`src/rtl/alu_issue_sched.sv`:
```
// Two-port ALU issue scheduler: a small FIFO per reservation station feeding one
// registered issue slot. Define ALU_SCHED_BRANCH_PRIO_EN to give port 1 strict priority.
module alu_issue_sched #(
  parameter int FIFO_DEPTH = 2,
  parameter int ROB_WIDTH  = 4,
  parameter int DATA_W     = 32
) (
  input  logic                 clk_in,
  input  logic                 rst_in,
  input  logic                 rdy_in,
  input  logic                 clear,
  input  logic [1:0]           req_valid,
  output logic [1:0]           req_ready,
  input  logic [DATA_W-1:0]    req_lhs_p0,
  input  logic [DATA_W-1:0]    req_lhs_p1,
  input  logic [DATA_W-1:0]    req_rhs_p0,
  input  logic [DATA_W-1:0]    req_rhs_p1,
  input  logic [4:0]           req_op_p0,
  input  logic [4:0]           req_op_p1,
  input  logic [ROB_WIDTH-1:0] req_rob_p0,
  input  logic [ROB_WIDTH-1:0] req_rob_p1,
  input  logic [DATA_W-1:0]    req_tj_p0,
  input  logic [DATA_W-1:0]    req_tj_p1,
  input  logic [DATA_W-1:0]    req_fj_p0,
  input  logic [DATA_W-1:0]    req_fj_p1,
  output logic                 calc_enable,
  output logic [DATA_W-1:0]    lhs,
  output logic [DATA_W-1:0]    rhs,
  output logic [4:0]           op,
  output logic [ROB_WIDTH-1:0] rob_dep,
  output logic [DATA_W-1:0]    true_jaddr,
  output logic [DATA_W-1:0]    false_jaddr
);

  localparam int PW = $clog2(FIFO_DEPTH);
  localparam int CW = PW + 1;
  localparam int EW = 4 * DATA_W + 5 + ROB_WIDTH;
  localparam logic [EW-1:0] OUT_RST = EW'(5'h1f) << (ROB_WIDTH + 2 * DATA_W);

  logic [EW-1:0]        mem_q [2][FIFO_DEPTH];
  logic [1:0][EW-1:0]   wdata;
  logic [1:0][PW-1:0]   wptr_q, wptr_d, rptr_q, rptr_d;
  logic [1:0][CW-1:0]   cnt_q, cnt_d;
  logic [1:0]           nonempty, push, pop;
  logic                 grant, issue;
  logic [EW-1:0]        head;
  logic                 calc_enable_q, calc_enable_d;
  logic [EW-1:0]        out_q, out_d;

  assign wdata[0] = {req_lhs_p0, req_rhs_p0, req_op_p0, req_rob_p0, req_tj_p0, req_fj_p0};
  assign wdata[1] = {req_lhs_p1, req_rhs_p1, req_op_p1, req_rob_p1, req_tj_p1, req_fj_p1};

  always_comb begin
    for (int i = 0; i < 2; i++) begin
      nonempty[i]  = (cnt_q[i] != '0);
      req_ready[i] = rdy_in && (cnt_q[i] < CW'(FIFO_DEPTH)) && !clear;
    end
  end

  assign push = req_valid & req_ready;

`ifdef ALU_SCHED_BRANCH_PRIO_EN
  assign grant = nonempty[1];
`else
  logic last_q, last_d;

  // When both stations have work, alternate away from the previous winner.
  always_comb begin
    if (&nonempty) grant = ~last_q;
    else           grant = nonempty[1];
  end

  assign last_d = issue ? grant : last_q;

  always_ff @(posedge clk_in or negedge rst_in) begin
    if (!rst_in) last_q <= 1'b1;
    else         last_q <= last_d;
  end
`endif

  assign issue  = rdy_in && !clear && (|nonempty);
  assign pop[0] = issue && !grant;
  assign pop[1] = issue && grant;
  assign head   = mem_q[grant][rptr_q[grant]];

  always_comb begin
    cnt_d  = cnt_q;
    wptr_d = wptr_q;
    rptr_d = rptr_q;
    for (int i = 0; i < 2; i++) begin
      if (rdy_in && clear) begin
        cnt_d[i]  = '0;
        wptr_d[i] = '0;
        rptr_d[i] = '0;
      end else begin
        if (push[i]) wptr_d[i] = wptr_q[i] + PW'(1);
        if (pop[i])  rptr_d[i] = rptr_q[i] + PW'(1);
        cnt_d[i] = cnt_q[i] + CW'(push[i]) - CW'(pop[i]);
      end
    end
  end

  // Issue register holds its data whenever nothing is granted or rdy_in is low.
  always_comb begin
    calc_enable_d = calc_enable_q;
    out_d         = out_q;
    if (rdy_in) begin
      calc_enable_d = issue;
      if (issue) out_d = head;
    end
  end

  always_ff @(posedge clk_in or negedge rst_in) begin
    if (!rst_in) begin
      cnt_q         <= '0;
      wptr_q        <= '0;
      rptr_q        <= '0;
      calc_enable_q <= 1'b0;
      out_q         <= OUT_RST;
    end else begin
      cnt_q         <= cnt_d;
      wptr_q        <= wptr_d;
      rptr_q        <= rptr_d;
      calc_enable_q <= calc_enable_d;
      out_q         <= out_d;
    end
  end

  always_ff @(posedge clk_in) begin
    for (int i = 0; i < 2; i++) begin
      if (push[i]) mem_q[i][wptr_q[i]] <= wdata[i];
    end
  end

  assign calc_enable = calc_enable_q;
  assign {lhs, rhs, op, rob_dep, true_jaddr, false_jaddr} = out_q;

endmodule

```
`config.mk`:
```
export PLATFORM = asap7
export DESIGN_NAME = alu_issue_sched
export DESIGN_NICKNAME = d
export VERILOG_FILES = /design/src/rtl/alu_issue_sched.sv
export SDC_FILE = /design/constraint.sdc
export NUM_CORES = 1
export LEC_CHECK = 0
export BUFFER_PORTS_ARGS = -buffer_cell BUFx4_ASAP7_75t_R
export CORE_MARGIN = 2.5
export CORE_UTILIZATION = 63
export CORNER = BC
export CTS_CLUSTER_DIAMETER = 25
export DETAILED_ROUTE_END_ITERATION = 16
export PLACE_DENSITY = 0.85
export REMOVE_ABC_BUFFERS = 1
export SYNTH_ARGS = -nofsm -noshare
export SYNTH_HDL_FRONTEND = slang
export SYNTH_SLANG_ARGS = --single-unit
export TNS_END_PERCENT = 50
```
`constraint.sdc`:
```
# times in ps, capacitances in fF
create_clock -name clk_in -period 300 [get_ports clk_in]
set_input_delay 45 -clock clk_in [delete_from_list [all_inputs] [get_ports clk_in]]
set_output_delay 45 -clock clk_in [all_outputs]
set_load 3 [all_outputs]
```
== After elaboration in Yosys (flattened, before gate mapping) ==
Memories as Yosys holds them, arrays and structs flattened.
Cells that the tools add are included.
Storage, ports and cells
  register bits: 147
  bits in writable memories: 548
  bits of input ports: 280
  word-level logic and storage cells: 77
  latch bits: 0
  ROM bits: 0
  output and inout bits: 140
  memories kept: 1
Cells by class
  equality and inequality tests: 0
  multiplexer cells: 24
  multipliers: 0
  reduce and logical (&&, ||, !) cells: 22
  add/sub/neg operators: 8
  div/mod/pow operators: 0
  bitwise logic cells: 5
  shifts and indexed selects: 0
  magnitude comparators: 8
Memory list
  mem_q: words 2, width 274, rd ports 1, clocked after memory_dff 0, wr ports 2, line 40  | logic [EW-1:0] mem_q [2][FIFO_DEPTH];
Operators by type and width (number)
  two-way mux 137 bit: 5
  two-way mux 274 bit: 2
  demux 137 bit (select 1 bit): 2
  two-way mux 1 bit: 13
  nonzero test 2 bit: 6
  logical AND 1 bit: 11
  greater-or-equal comparator 2 bit (second input constant): 3
  NOT 1 -> 2 bit: 3
  adder 1 bit (second input constant): 4
  adder 2 x 1 -> 2 bit: 2
  < comparator 2 x 1 -> 1 bit (second input constant): 2
  < comparator 2 bit (second input constant): 2
  two-way mux 2 bit: 2
  AND reduction 2 bit: 2
  subtractor 2 x 1 -> 2 bit: 2
  bitwise AND 2 bit: 1
  zero test 1 bit: 2
  < comparator 1 x 2 -> 1 bit (second input constant): 1
  OR reduction 2 bit: 1
  NOT 1 bit: 1

== Longest topological paths before layout ==
Gate-level depths: netlist of the first run.
  word-level depth: 9
  depth in mapped cells: 9
  gate-level depth less buffers: 5

== Least setup slack after synthesis of the first run ==
OpenSTA, ideal clock, no wires.
  path kind: reg2reg
  from: register cnt_q[3] (netlist bit)
  to: register rptr_q[1] (netlist bit)
  buffers on the path: 2
  cell stages (with the launch flop): 8
  required time: 285.4 ps
  period minus slack after synthesis: 203.6 ps
  setup slack: 96.4 ps
  setup time: 14.6 ps
  arrival time: 189.0 ps
  cells stage by stage: DFFASRHQNx1 -> NAND2x1 -> OA21x2 -> BUFx3 -> BUFx3 -> AND2x2 -> XNOR2x2 -> AND2x2
Between the ends
  longest elaborated chain between the ends: 5
  elaborated cells on any way between the ends: 7
  those cells by class: mux (1); reduce/logical (6)
RTL lines
  from (decl): line 43  | logic [1:0][CW-1:0] cnt_q, cnt_d;
  from (signal assigned): line 121  | cnt_q <= cnt_d;
  nonzero test 2 bit *: line 55  | nonempty[i] = (cnt_q[i] != '0);
  AND reduction 2 bit or OR reduction 2 bit (tied branches): line 69, 81
  two-way mux 1 bit or logical AND 1 bit (tied branches): line 69, 81
  logical AND 1 bit *: line 83  | assign pop[1] = issue && grant;
  nonzero test 2 bit (no source line) *
  to (signal assigned): line 123  | rptr_q <= rptr_d;
  to (decl): line 42  | logic [1:0][PW-1:0] wptr_q, wptr_d, rptr_q, rptr_d;
Mark *: on every way between the ends. The rest lies on a longest branch, timed or not.
A chain may end at the register's enable or synchronous reset.

== Worst setup path in the final report of the first run ==
  from: register rptr_q[0] (netlist bit)
  to: register out_q[37]
Between the ends
  longest elaborated chain between the ends: 6
RTL lines
  two-way mux 1 bit (not written as such) (2 in a row): line 84  | assign head = mem_q[grant][rptr_q[grant]];
  NOT 1 -> 2 bit (not written as such): line 84
  two-way mux 137 bit (not written as such) (3 in a row): line 84
  to (signal assigned): line 125  | out_q <= out_d;
  to (decl): line 48  | logic [EW-1:0] out_q, out_d;
No other way between the ends. The select of a mux whose other input is x is not followed.

==> flow_metrics.env, run 1 <==
export IMPL_outcome="finished clean"
export IMPL_io_pins=420
export IMPL_avgSynthCellArea_um2=0.140
export IMPL_hold_slack_ps=1.45
export IMPL_synthesis_area_um2=430
export IMPL_drive_above_1_share=0.255
export IMPL_rsz0062_at_grt="false"
export IMPL_post_route_min_period_ps=299
export IMPL_pwr_share_comb=0.400
export IMPL_grt_pass1_vias=30300
export IMPL_synthSimpleGateAreaFrac=0.266
export IMPL_synthAdderAreaFrac=0
export IMPL_gp_congestion=0.583
export IMPL_die_area_um2=969
export IMPL_multi_input_area_um2=181
export IMPL_yosysWarnings=1
export IMPL_clk_pin_slew_ps=21
export IMPL_cts_setup_buffers=0
export IMPL_die_h_um=31.1
export IMPL_cp_required_ps=355
export IMPL_synth_distinct_cells=29
export IMPL_crit_fanout=90
export IMPL_die_x_um=31.1
export IMPL_nFillCells=2796
export IMPL_maxSlewHeadroom=0.146
export IMPL_fp_coreArea_um2=676
export IMPL_nNetsFinal=4174
export IMPL_end_kind="register"
export IMPL_grt_ovfl_total=0
export IMPL_start_kind="register"
export IMPL_vdd_drop_max_mv=14.1
export IMPL_powerDensity_nw_per_um2=33500
export IMPL_cts_sinks=695
export IMPL_ys_ff_latch=695
export IMPL_synth_comb_area_leader="simple AND/OR/NAND/NOR gates"
export IMPL_max_cap_violations=0
export IMPL_switching_share=0.341
export IMPL_tritoncts="done"
export IMPL_place_inst=3715
export IMPL_instances_no_fill=4160
export IMPL_clock_path_buffers=3
export IMPL_grt_pass1_wl_um=16800
export IMPL_root_buffer="BUFx8"
export IMPL_p_leak_uw=0.306
export IMPL_ys_seq_area_frac=0.501
export IMPL_drv_slew=0
export IMPL_drt_antenna_violating_nets=0
export IMPL_vias_per_cell=7.90
export IMPL_clockPowerShare=0.148
export IMPL_first_pass_iters=4
export IMPL_fin_crit_sh=0.996
export IMPL_h_tree_depth=2
export IMPL_switchingPower_uw=5890
export IMPL_critical_path_arrival_ps=353
export IMPL_seq_power_share=0.452
export IMPL_setup_viol=0
export IMPL_cts_resized=0
export IMPL_ys_flop_type="DFFHQNx1"
export IMPL_hold_violations=0
export IMPL_vias=32900
export IMPL_numPortBuffers=419
export IMPL_wl_per_cell_um=2.72
export IMPL_start_util=0.636
export IMPL_fmax_ghz=3.35
export IMPL_synth_xor_area_frac=0.00298
export IMPL_synthCells=3074
export IMPL_areaGrowthSynthToFinish_pct=19.7
export IMPL_post_route_drc_count=0
export IMPL_grt_max_degree=99
export IMPL_routed_wl_um=11300
export IMPL_num_antenna_cells=0
export IMPL_regArea_um2=216
export IMPL_cts_made_buffers=35
export IMPL_min_delay_path_class="in2reg"
export IMPL_p_int_uw=11400
export IMPL_insertion_delay_ps=72
export IMPL_gr_usage_all_layers=0.133
export IMPL_tightest_slew_ps=273
export IMPL_synthArstFlopShare=0.212
export IMPL_drtIter0Drc=779
export IMPL_crit_type="reg2reg"
export IMPL_rows=96
export IMPL_hpwl_um=7390
export IMPL_synth_compound_area_frac=0.151
export IMPL_fin_skew_ps=7.81
==> layout by cell type, fill, tap and decap left out, drive strengths merged, types with 2 or more instances in the layout <==
master,count
AND2,9
AND3,4
AND5,137
AO21,552
AOI21,137
BUF,961
DFFASRHQN,147
DFFHQN,548
INV,156
NAND2,3
NOR2,551
OR3,551
OR4,2
TIEHI,147
XNOR2,7
==> worst max-delay path, stage by stage (launching register included) <==
cell and delay, ps:
DFFASRHQNx1 51, BUFx6f 33, BUFx6f 53, OR3x1 25, AND5x1 22, AOI21x1 11
==> cell usage after synthesis (7+ instances only) <==
library cell,instances,share of area
AND2x2,9,0.0018
AND5x1,137,0.037
AO21x1,552,0.11
AOI21x1,137,0.037
BUFx12f,33,0.020
BUFx2,183,0.031
BUFx3,43,0.0087
BUFx6f,13,0.0044
DFFASRHQNx1,147,0.13
DFFHQNx1,548,0.37
INVx1,144,0.015
NOR2x1,549,0.11
OR3x1,551,0.11
XNOR2x2,7,0.0026
==> registers in the layout, indices dropped and copies added, names as in the netlist <==
register / flops
calc_enable: 1
mem_q: 548
out_q: 137
rptr_q: 2
cnt_q: 4
last_q: 1
wptr_q: 2
==> layout make-up <==
cell class / instances / share of cell area
clock buffers: 52 / 0.0272
repair buffers: 909 / 0.163
tie cells: 147 / 0.0125
inverters: 146 / 0.0126
multi-input cells: 1960 / 0.351
clock inverters: 10 / 0.00167
flip-flops and latches: 695 / 0.418
well taps: 241 / 0.0136
==> kinds of logic (layout without fill, tap and decap cells) <==
kind of cell / Yosys count / in the layout
XOR/XNOR: 8 / 8
AO/OA/AOI/OAI: 693 / 693
flip-flops: 695 / 695
AND/OR/NAND/NOR: 1259 / 1259
buffers and inverters: 418 / 1117
other: 1 / 147
==> final timing paths <==
kind | start | end | slack (ps) | cells after the start
max in group asynchronous | rst_in | out_q[42]$_DFFE_PN0P_ | 186 | 4
hold reg to reg | out_q[7]$_DFFE_PN0P_ | out_q[7]$_DFFE_PN0P_ | 39 | 1
setup reg to reg | rptr_q[0]$_DFFE_PN0P_ | out_q[37]$_DFFE_PN0P_ | 1 | 5
hold / removal | req_rhs_p1[29] | mem_q[1][102]$_DFFE_PP_ | 1 | 3
min in group asynchronous | rst_in | out_q[114]$_DFFE_PN0P_ | 10 | 3
setup / recovery | rptr_q[0]$_DFFE_PN0P_ | out_q[37]$_DFFE_PN0P_ | 1 | 5
==> timing repair <==
item	in CTS	in global routing
hold buffers	340	43
endpoints found under the setup margin	0	0
endpoints found under the hold margin	571	55
==> power groups by stage <==
stage | combinational [uW] | sequential (uW) | clock (uW)
5_1_grt | 7140 | 7880 | 2630
3_5_place_dp | 6670 | 7890 | 0
3_3_place_gp | 6560 | 7850 | 0
6_report | 6900 | 7810 | 2550
2_1_floorplan | 5200 | 7850 | 0
4_1_cts | 6800 | 7780 | 2540
==> layer usage <==
layer  track usage  wire [um]
M2           0.284       3440
M3           0.278       5530
M4          0.0519       1840
M5          0.0332        525
M6               0          0
M7               0          0
==> metrics by stage <==
step	utilization	TNS (ps)	total power, uW	cell area [um^2]	worst slack (ps)
6_report	0.762	0	17300	515	1.32
5_1_grt	0.762	0	17700	515	20.6
4_1_cts	0.757	0	17100	512	48.5
3_5_place_dp	0.699	0	14600	472	53.1
3_3_place_gp	0.699	0	14400	472	54.7
2_1_floorplan	-	-267478	13000	409	-555
(Power assumes the default switching activity.)
==> run 2, diff against run 1 <==
--- a/config.mk
+++ b/config.mk
@@ -5,12 +5,13 @@
 export SDC_FILE = /design/constraint.sdc
 export NUM_CORES = 1
 export LEC_CHECK = 0
-export BUFFER_PORTS_ARGS = -buffer_cell BUFx4_ASAP7_75t_R
 export CORE_MARGIN = 2.5
-export CORE_UTILIZATION = 63
+export CORE_UTILIZATION = 68
 export CORNER = BC
 export CTS_CLUSTER_DIAMETER = 25
 export DETAILED_ROUTE_END_ITERATION = 16
+export DONT_BUFFER_PORTS = 1
+export GPL_TIMING_DRIVEN = 0
 export PLACE_DENSITY = 0.85
 export REMOVE_ABC_BUFFERS = 1
 export SYNTH_ARGS = -nofsm -noshare
==> flow_metrics.env, run 2 (same netlist as run 1, synthesis figures left out) <==
export IMPL_start_util=0.690
export IMPL_end_kind="register"
export IMPL_routed_wl_um=14200
export IMPL_grt_pass1_wl_um=17800
export IMPL_p_leak_uw=0.318
export IMPL_critical_path_arrival_ps=452
export IMPL_critPathBufInv=3
export IMPL_drt_antenna_violating_nets=0
export IMPL_setup_viol=71
export IMPL_die_area_um2=909
export IMPL_rows=92
export IMPL_setup_ws_ps=-85.8
export IMPL_start_kind="register"
export IMPL_drv_slew=72
export IMPL_drive_above_1_share=0.301
export IMPL_fin_crit_sh=1.29
export IMPL_hpwl_um=7070
export IMPL_num_antenna_cells=0
export IMPL_nNetsFinal=4418
export IMPL_hold_violations=0
export IMPL_gp_congestion=0.564
export IMPL_crit_top_cell="AND3x4"
export IMPL_h_tree_depth=2
export IMPL_setup_tns_ps=-2394
export IMPL_fp_coreArea_um2=624
export IMPL_die_x_um=30.2
export IMPL_post_route_drc_count=0
export IMPL_cp_slowest_stage_delay_ps=60
export IMPL_min_delay_path_class="in2reg"
export IMPL_maxSlewHeadroom=-0.496
export IMPL_vias=37800
export IMPL_root_buffer="BUFx8"
export IMPL_clock_path_buffers=3
export IMPL_grt_pass1_vias=30900
export IMPL_largest_reg_flops=548
export IMPL_outcome="finished with violations"
export IMPL_path_cells="BUFx3 -> AND3x4 -> AND3x4 -> BUFx16f -> AO21x1 -> BUFx2"
export IMPL_maxUsedRoutingLayer="M6"
export IMPL_gr_usage_all_layers=0.153
export IMPL_crit_type="reg2reg"
export IMPL_wl_m3_um=7170
export IMPL_powerDensity_nw_per_um2=34300
export IMPL_drt_m2_wl_um=3600
export IMPL_post_route_min_period_ps=386
export IMPL_first_pass_iters=4
export IMPL_cts_made_buffers=36
export IMPL_die_h_um=30.2
export IMPL_wl_per_cell_um=3.24
export IMPL_critPathTopFamily="buffers and inverters"
export IMPL_max_cap_violations=0
export IMPL_grt_ovfl_total=0
export IMPL_vdd_drop_max_mv=13.5
export IMPL_slowest_stage="AO21x1"
export IMPL_numPortBuffers=0
export IMPL_clk_pin_slew_ps=17
export IMPL_insertion_delay_ps=72
export IMPL_areaGrowthSynthToFinish_pct=23.6
export IMPL_drtIter0Drc=1226
export IMPL_vias_per_cell=8.61
export IMPL_fmax_ghz=2.59
export IMPL_cp_required_ps=366
export IMPL_violations="slew limit, setup timing"
export IMPL_tritoncts="done"
export IMPL_rrSetupSlack_ps=-86
export IMPL_tightest_slew_ps=479
export IMPL_fin_skew_ps=7.71
export IMPL_total_power_uw=18300
export IMPL_io_pins=420
export IMPL_final_cell_mix="1,064 x BUFx2, 552 x AO21x1, 549 x OR3x1, 548 x DFFHQNx1, 543 x NOR2x1"
export IMPL_layout_commonest_cell="BUFx2"
export IMPL_cts_sinks=695
export IMPL_m4_length_um=2640
export IMPL_grt_max_degree=147
export IMPL_crit_fanout=124
[run 2: layout make-up]
type / instances / area, um^2
fill: 1684 / 92.0
clock buffer: 54 / 14.1
clock inverter: 10 / 1.09
tie: 147 / 6.43
timing repair buffer: 1148 / 99.7
inverter: 146 / 6.49
multi-input combinational: 1964 / 182
tap: 231 / 6.74
sequential: 695 / 216
[run 2: per-layer routing]
layer,up-vias,track usage
M4,794,0.0656
M5,28,0.0543
M2,19200,0.306
M3,5339,0.323
M7,-,0
M6,0,0
M1,12500,-
[run 2: where the power goes]
part	total (uW)	internal [uW]	switching, uW
registers	7920	6500	1430
logic	7720	3870	3840
clock network	2620	1340	1280
[run 2: path summary, 6_finish.rpt]
path	start	end	cells after the start
max reg2reg	cnt_q[3]$_DFF_PN0_	mem_q[1][219]$_DFFE_PP_	6
min in group asynchronous	rst_in	out_q[91]$_DFFE_PN0P_	4
min reg2reg	out_q[80]$_DFFE_PN0P_	out_q[80]$_DFFE_PN0P_	1
max	cnt_q[3]$_DFF_PN0_	mem_q[1][219]$_DFFE_PP_	6
min	req_lhs_p1[11]	mem_q[1][116]$_DFFE_PP_	3
max in group asynchronous	rst_in	out_q[15]$_DFFE_PN0P_	5
[run 2: what timing repair did]
action	4_1_cts	5_1_grt
setup buffers	1	10
endpoints found under the hold margin	703	261
hold buffers	665	398
setup endpoints to repair	27	121
pin swaps	0	1
cloned	1	3
[run 2: through the flow]
| step | setup slack [ps] | util | area, um^2 | hold WS (ps) | cells |
|---|---|---|---|---|---|
| final | -85.8 | 0.853 | 532 | 1.97 | 4395 |
| after detailed placement | -6.43 | 0.701 | 437 | 36.1 | 3253 |
| after global placement | -1192 | 0.666 | 416 | 36.0 | 3179 |
| after floorplan | -555 | - | 409 | 19.2 | 2948 |
| after global routing | -56.1 | 0.853 | 532 | -2.20 | 4395 |
| after CTS | 6.40 | 0.804 | 501 | -28.1 | 3984 |
[run 2: worst min-delay path, cell delays in order]
cell and delay (ps):
BUFx2 11, BUFx2 14, AO21x1 15
==> run 3, diff against run 2 <==
--- a/config.mk
+++ b/config.mk
@@ -12,8 +12,9 @@
 export DETAILED_ROUTE_END_ITERATION = 16
 export DONT_BUFFER_PORTS = 1
 export GPL_TIMING_DRIVEN = 0
-export PLACE_DENSITY = 0.85
+export PLACE_DENSITY = 0.9
 export REMOVE_ABC_BUFFERS = 1
+export SKIP_LAST_GASP = 1
 export SYNTH_ARGS = -nofsm -noshare
 export SYNTH_HDL_FRONTEND = slang
 export SYNTH_SLANG_ARGS = --single-unit
==> flow_metrics.env, run 3 (same netlist as run 1, synthesis figures left out) <==
export IMPL_outcome="finished with violations"
export IMPL_violations="setup timing"
export IMPL_vias_per_cell=9.01
export IMPL_p_leak_uw=0.318
export IMPL_first_pass_iters=5
export IMPL_max_cap_violations=0
export IMPL_num_antenna_cells=0
export IMPL_drt_m2_wl_um=3720
export IMPL_crit_fanout=69
export IMPL_clk_pin_slew_ps=28
export IMPL_maxUsedRoutingLayer="M7"
export IMPL_clock_path_buffers=3
export IMPL_start_kind="register"
export IMPL_vdd_drop_max_mv=13.1
export IMPL_stdcell_area_um2=532
export IMPL_grt_max_degree=148
export IMPL_final_cell_mix="1,054 x BUFx2, 552 x AO21x1, 551 x NOR2x1, 549 x OR3x1, 548 x DFFHQNx1"
export IMPL_root_buffer="BUFx8"
export IMPL_vias=39500
export IMPL_cp_required_ps=365
export IMPL_drtIter0Drc=1532
export IMPL_grt_pass1_vias=31500
export IMPL_start_util=0.690
export IMPL_crit_type="reg2reg"
export IMPL_h_tree_depth=2
export IMPL_drt_antenna_violating_nets=0
export IMPL_nNetsFinal=4411
export IMPL_instances_no_fill=4388
export IMPL_maxSlewHeadroom=0.212
export IMPL_total_power_uw=18400
export IMPL_placed_area_um2=437
export IMPL_fin_skew_ps=11.7
export IMPL_grt_pass1_wl_um=18800
export IMPL_fmax_ghz=2.98
export IMPL_wl_per_cell_um=3.59
export IMPL_min_delay_path_class="in2reg"
export IMPL_m4_length_um=3130
export IMPL_critical_path_arrival_ps=400
export IMPL_tritoncts="done"
export IMPL_routed_wl_um=15700
export IMPL_hold_violations=0
export IMPL_cts_sinks=695
export IMPL_drive_above_1_share=0.297
export IMPL_gp_congestion=0.561
export IMPL_rsz0062_at_grt="true"
export IMPL_io_pins=420
export IMPL_areaGrowthSynthToFinish_pct=23.6
export IMPL_powerDensity_nw_per_um2=34700
export IMPL_fp_coreArea_um2=624
export IMPL_place_inst=3252
export IMPL_drv_slew=0
export IMPL_cts_made_buffers=35
export IMPL_setup_tns_ps=-1141
export IMPL_layout_commonest_cell="BUFx2"
export IMPL_wl_m3_um=7680
export IMPL_pre_cts_ws_ps=-29.9
export IMPL_largest_reg_flops=548
export IMPL_die_h_um=30.2
export IMPL_post_route_min_period_ps=336
export IMPL_gr_usage_all_layers=0.163
export IMPL_post_route_drc_count=0
export IMPL_insertion_delay_ps=77
export IMPL_die_x_um=30.2
export IMPL_rows=92
export IMPL_grt_ovfl_total=0
export IMPL_tightest_slew_ps=252
export IMPL_hpwl_um=7010
export IMPL_end_kind="register"
export IMPL_setup_ws_ps=-35.7
export IMPL_setup_viol=112
export IMPL_fin_crit_sh=1.12
export IMPL_numPortBuffers=0
export IMPL_die_area_um2=909
-- run 3: cell types whose count changed in the layout (fill, tap and decap cells not counted), moves of 3 or more --
cell and delta:
INVx5 +3, BUFx2 -10, BUFx12 -5, NOR2x2 -6, NOR2x1 +8, BUFx12f +3, INVx3 -5
-- run 3: path summary, 6_finish.rpt --
path                                  startpoint                 endpoint  slack [ps]  depth (start not counted)
max                           cnt_q[3]$_DFF_PN0_  mem_q[1][242]$_DFFE_PP_         -36                          6
min                                req_tj_p1[24]  mem_q[1][193]$_DFFE_PP_         0.6                          3
max reg2reg                   cnt_q[3]$_DFF_PN0_  mem_q[1][242]$_DFFE_PP_         -36                          6
min reg2reg                out_q[95]$_DFFE_PN0P_    out_q[95]$_DFFE_PN0P_          40                          1
max in group asynchronous                 rst_in       last_q$_DFFE_PN1P_         149                          5
min in group asynchronous                 rst_in   out_q[114]$_DFFE_PN0P_           7                          4
-- run 3: per-stage QoR --
stage	hold WS (ps)	util
global route	-0.464	0.853
detailed placement	36.2	0.701
global placement	37.6	0.666
CTS	-28.1	0.803
finish	0.598	0.853
floorplan	19.2	-
-- run 3: timing repair --
action                                  CTS  global route
gates cloned                              0             7
hold endpoints to repair                705           263
hold buffers                            665           388
endpoints found under the setup margin   97           198
setup buffers                             3             8
pin swaps                                 0             5
-- run 3: layout make-up --
class	instances	area (um^2)
sequential	695	216
multi-input combinational	1965	181
timing repair buffer	1141	100
fill	1448	91.9
clock buffer	51	13.6
tap	231	6.74
inverter	146	6.50
tie	147	6.43
clock inverter	12	1.63
-- run 3: critical path: stages (launching register included) --
cell	delay, ps
DFFASRHQNx1	61
AND3x4	31
AND3x4	51
BUFx16f	32
NOR2x1	24
AO21x1	21
BUFx2	15
-- run 3: per-layer routing --
metal | up-vias | GRT usage
M1 | 12500 | -
M2 | 19600 | 0.328
M3 | 6407 | 0.341
M4 | 1059 | 0.0717
M5 | 30 | 0.0537
M6 | 2 | 0
M7 | - | 0
-- run 3: power breakdown --
part	total (uW)	switching, uW	internal (uW)
clock	2620	1320	1300
sequential	7980	1490	6490
combinational	7850	4010	3830
total	18400	6830	11600
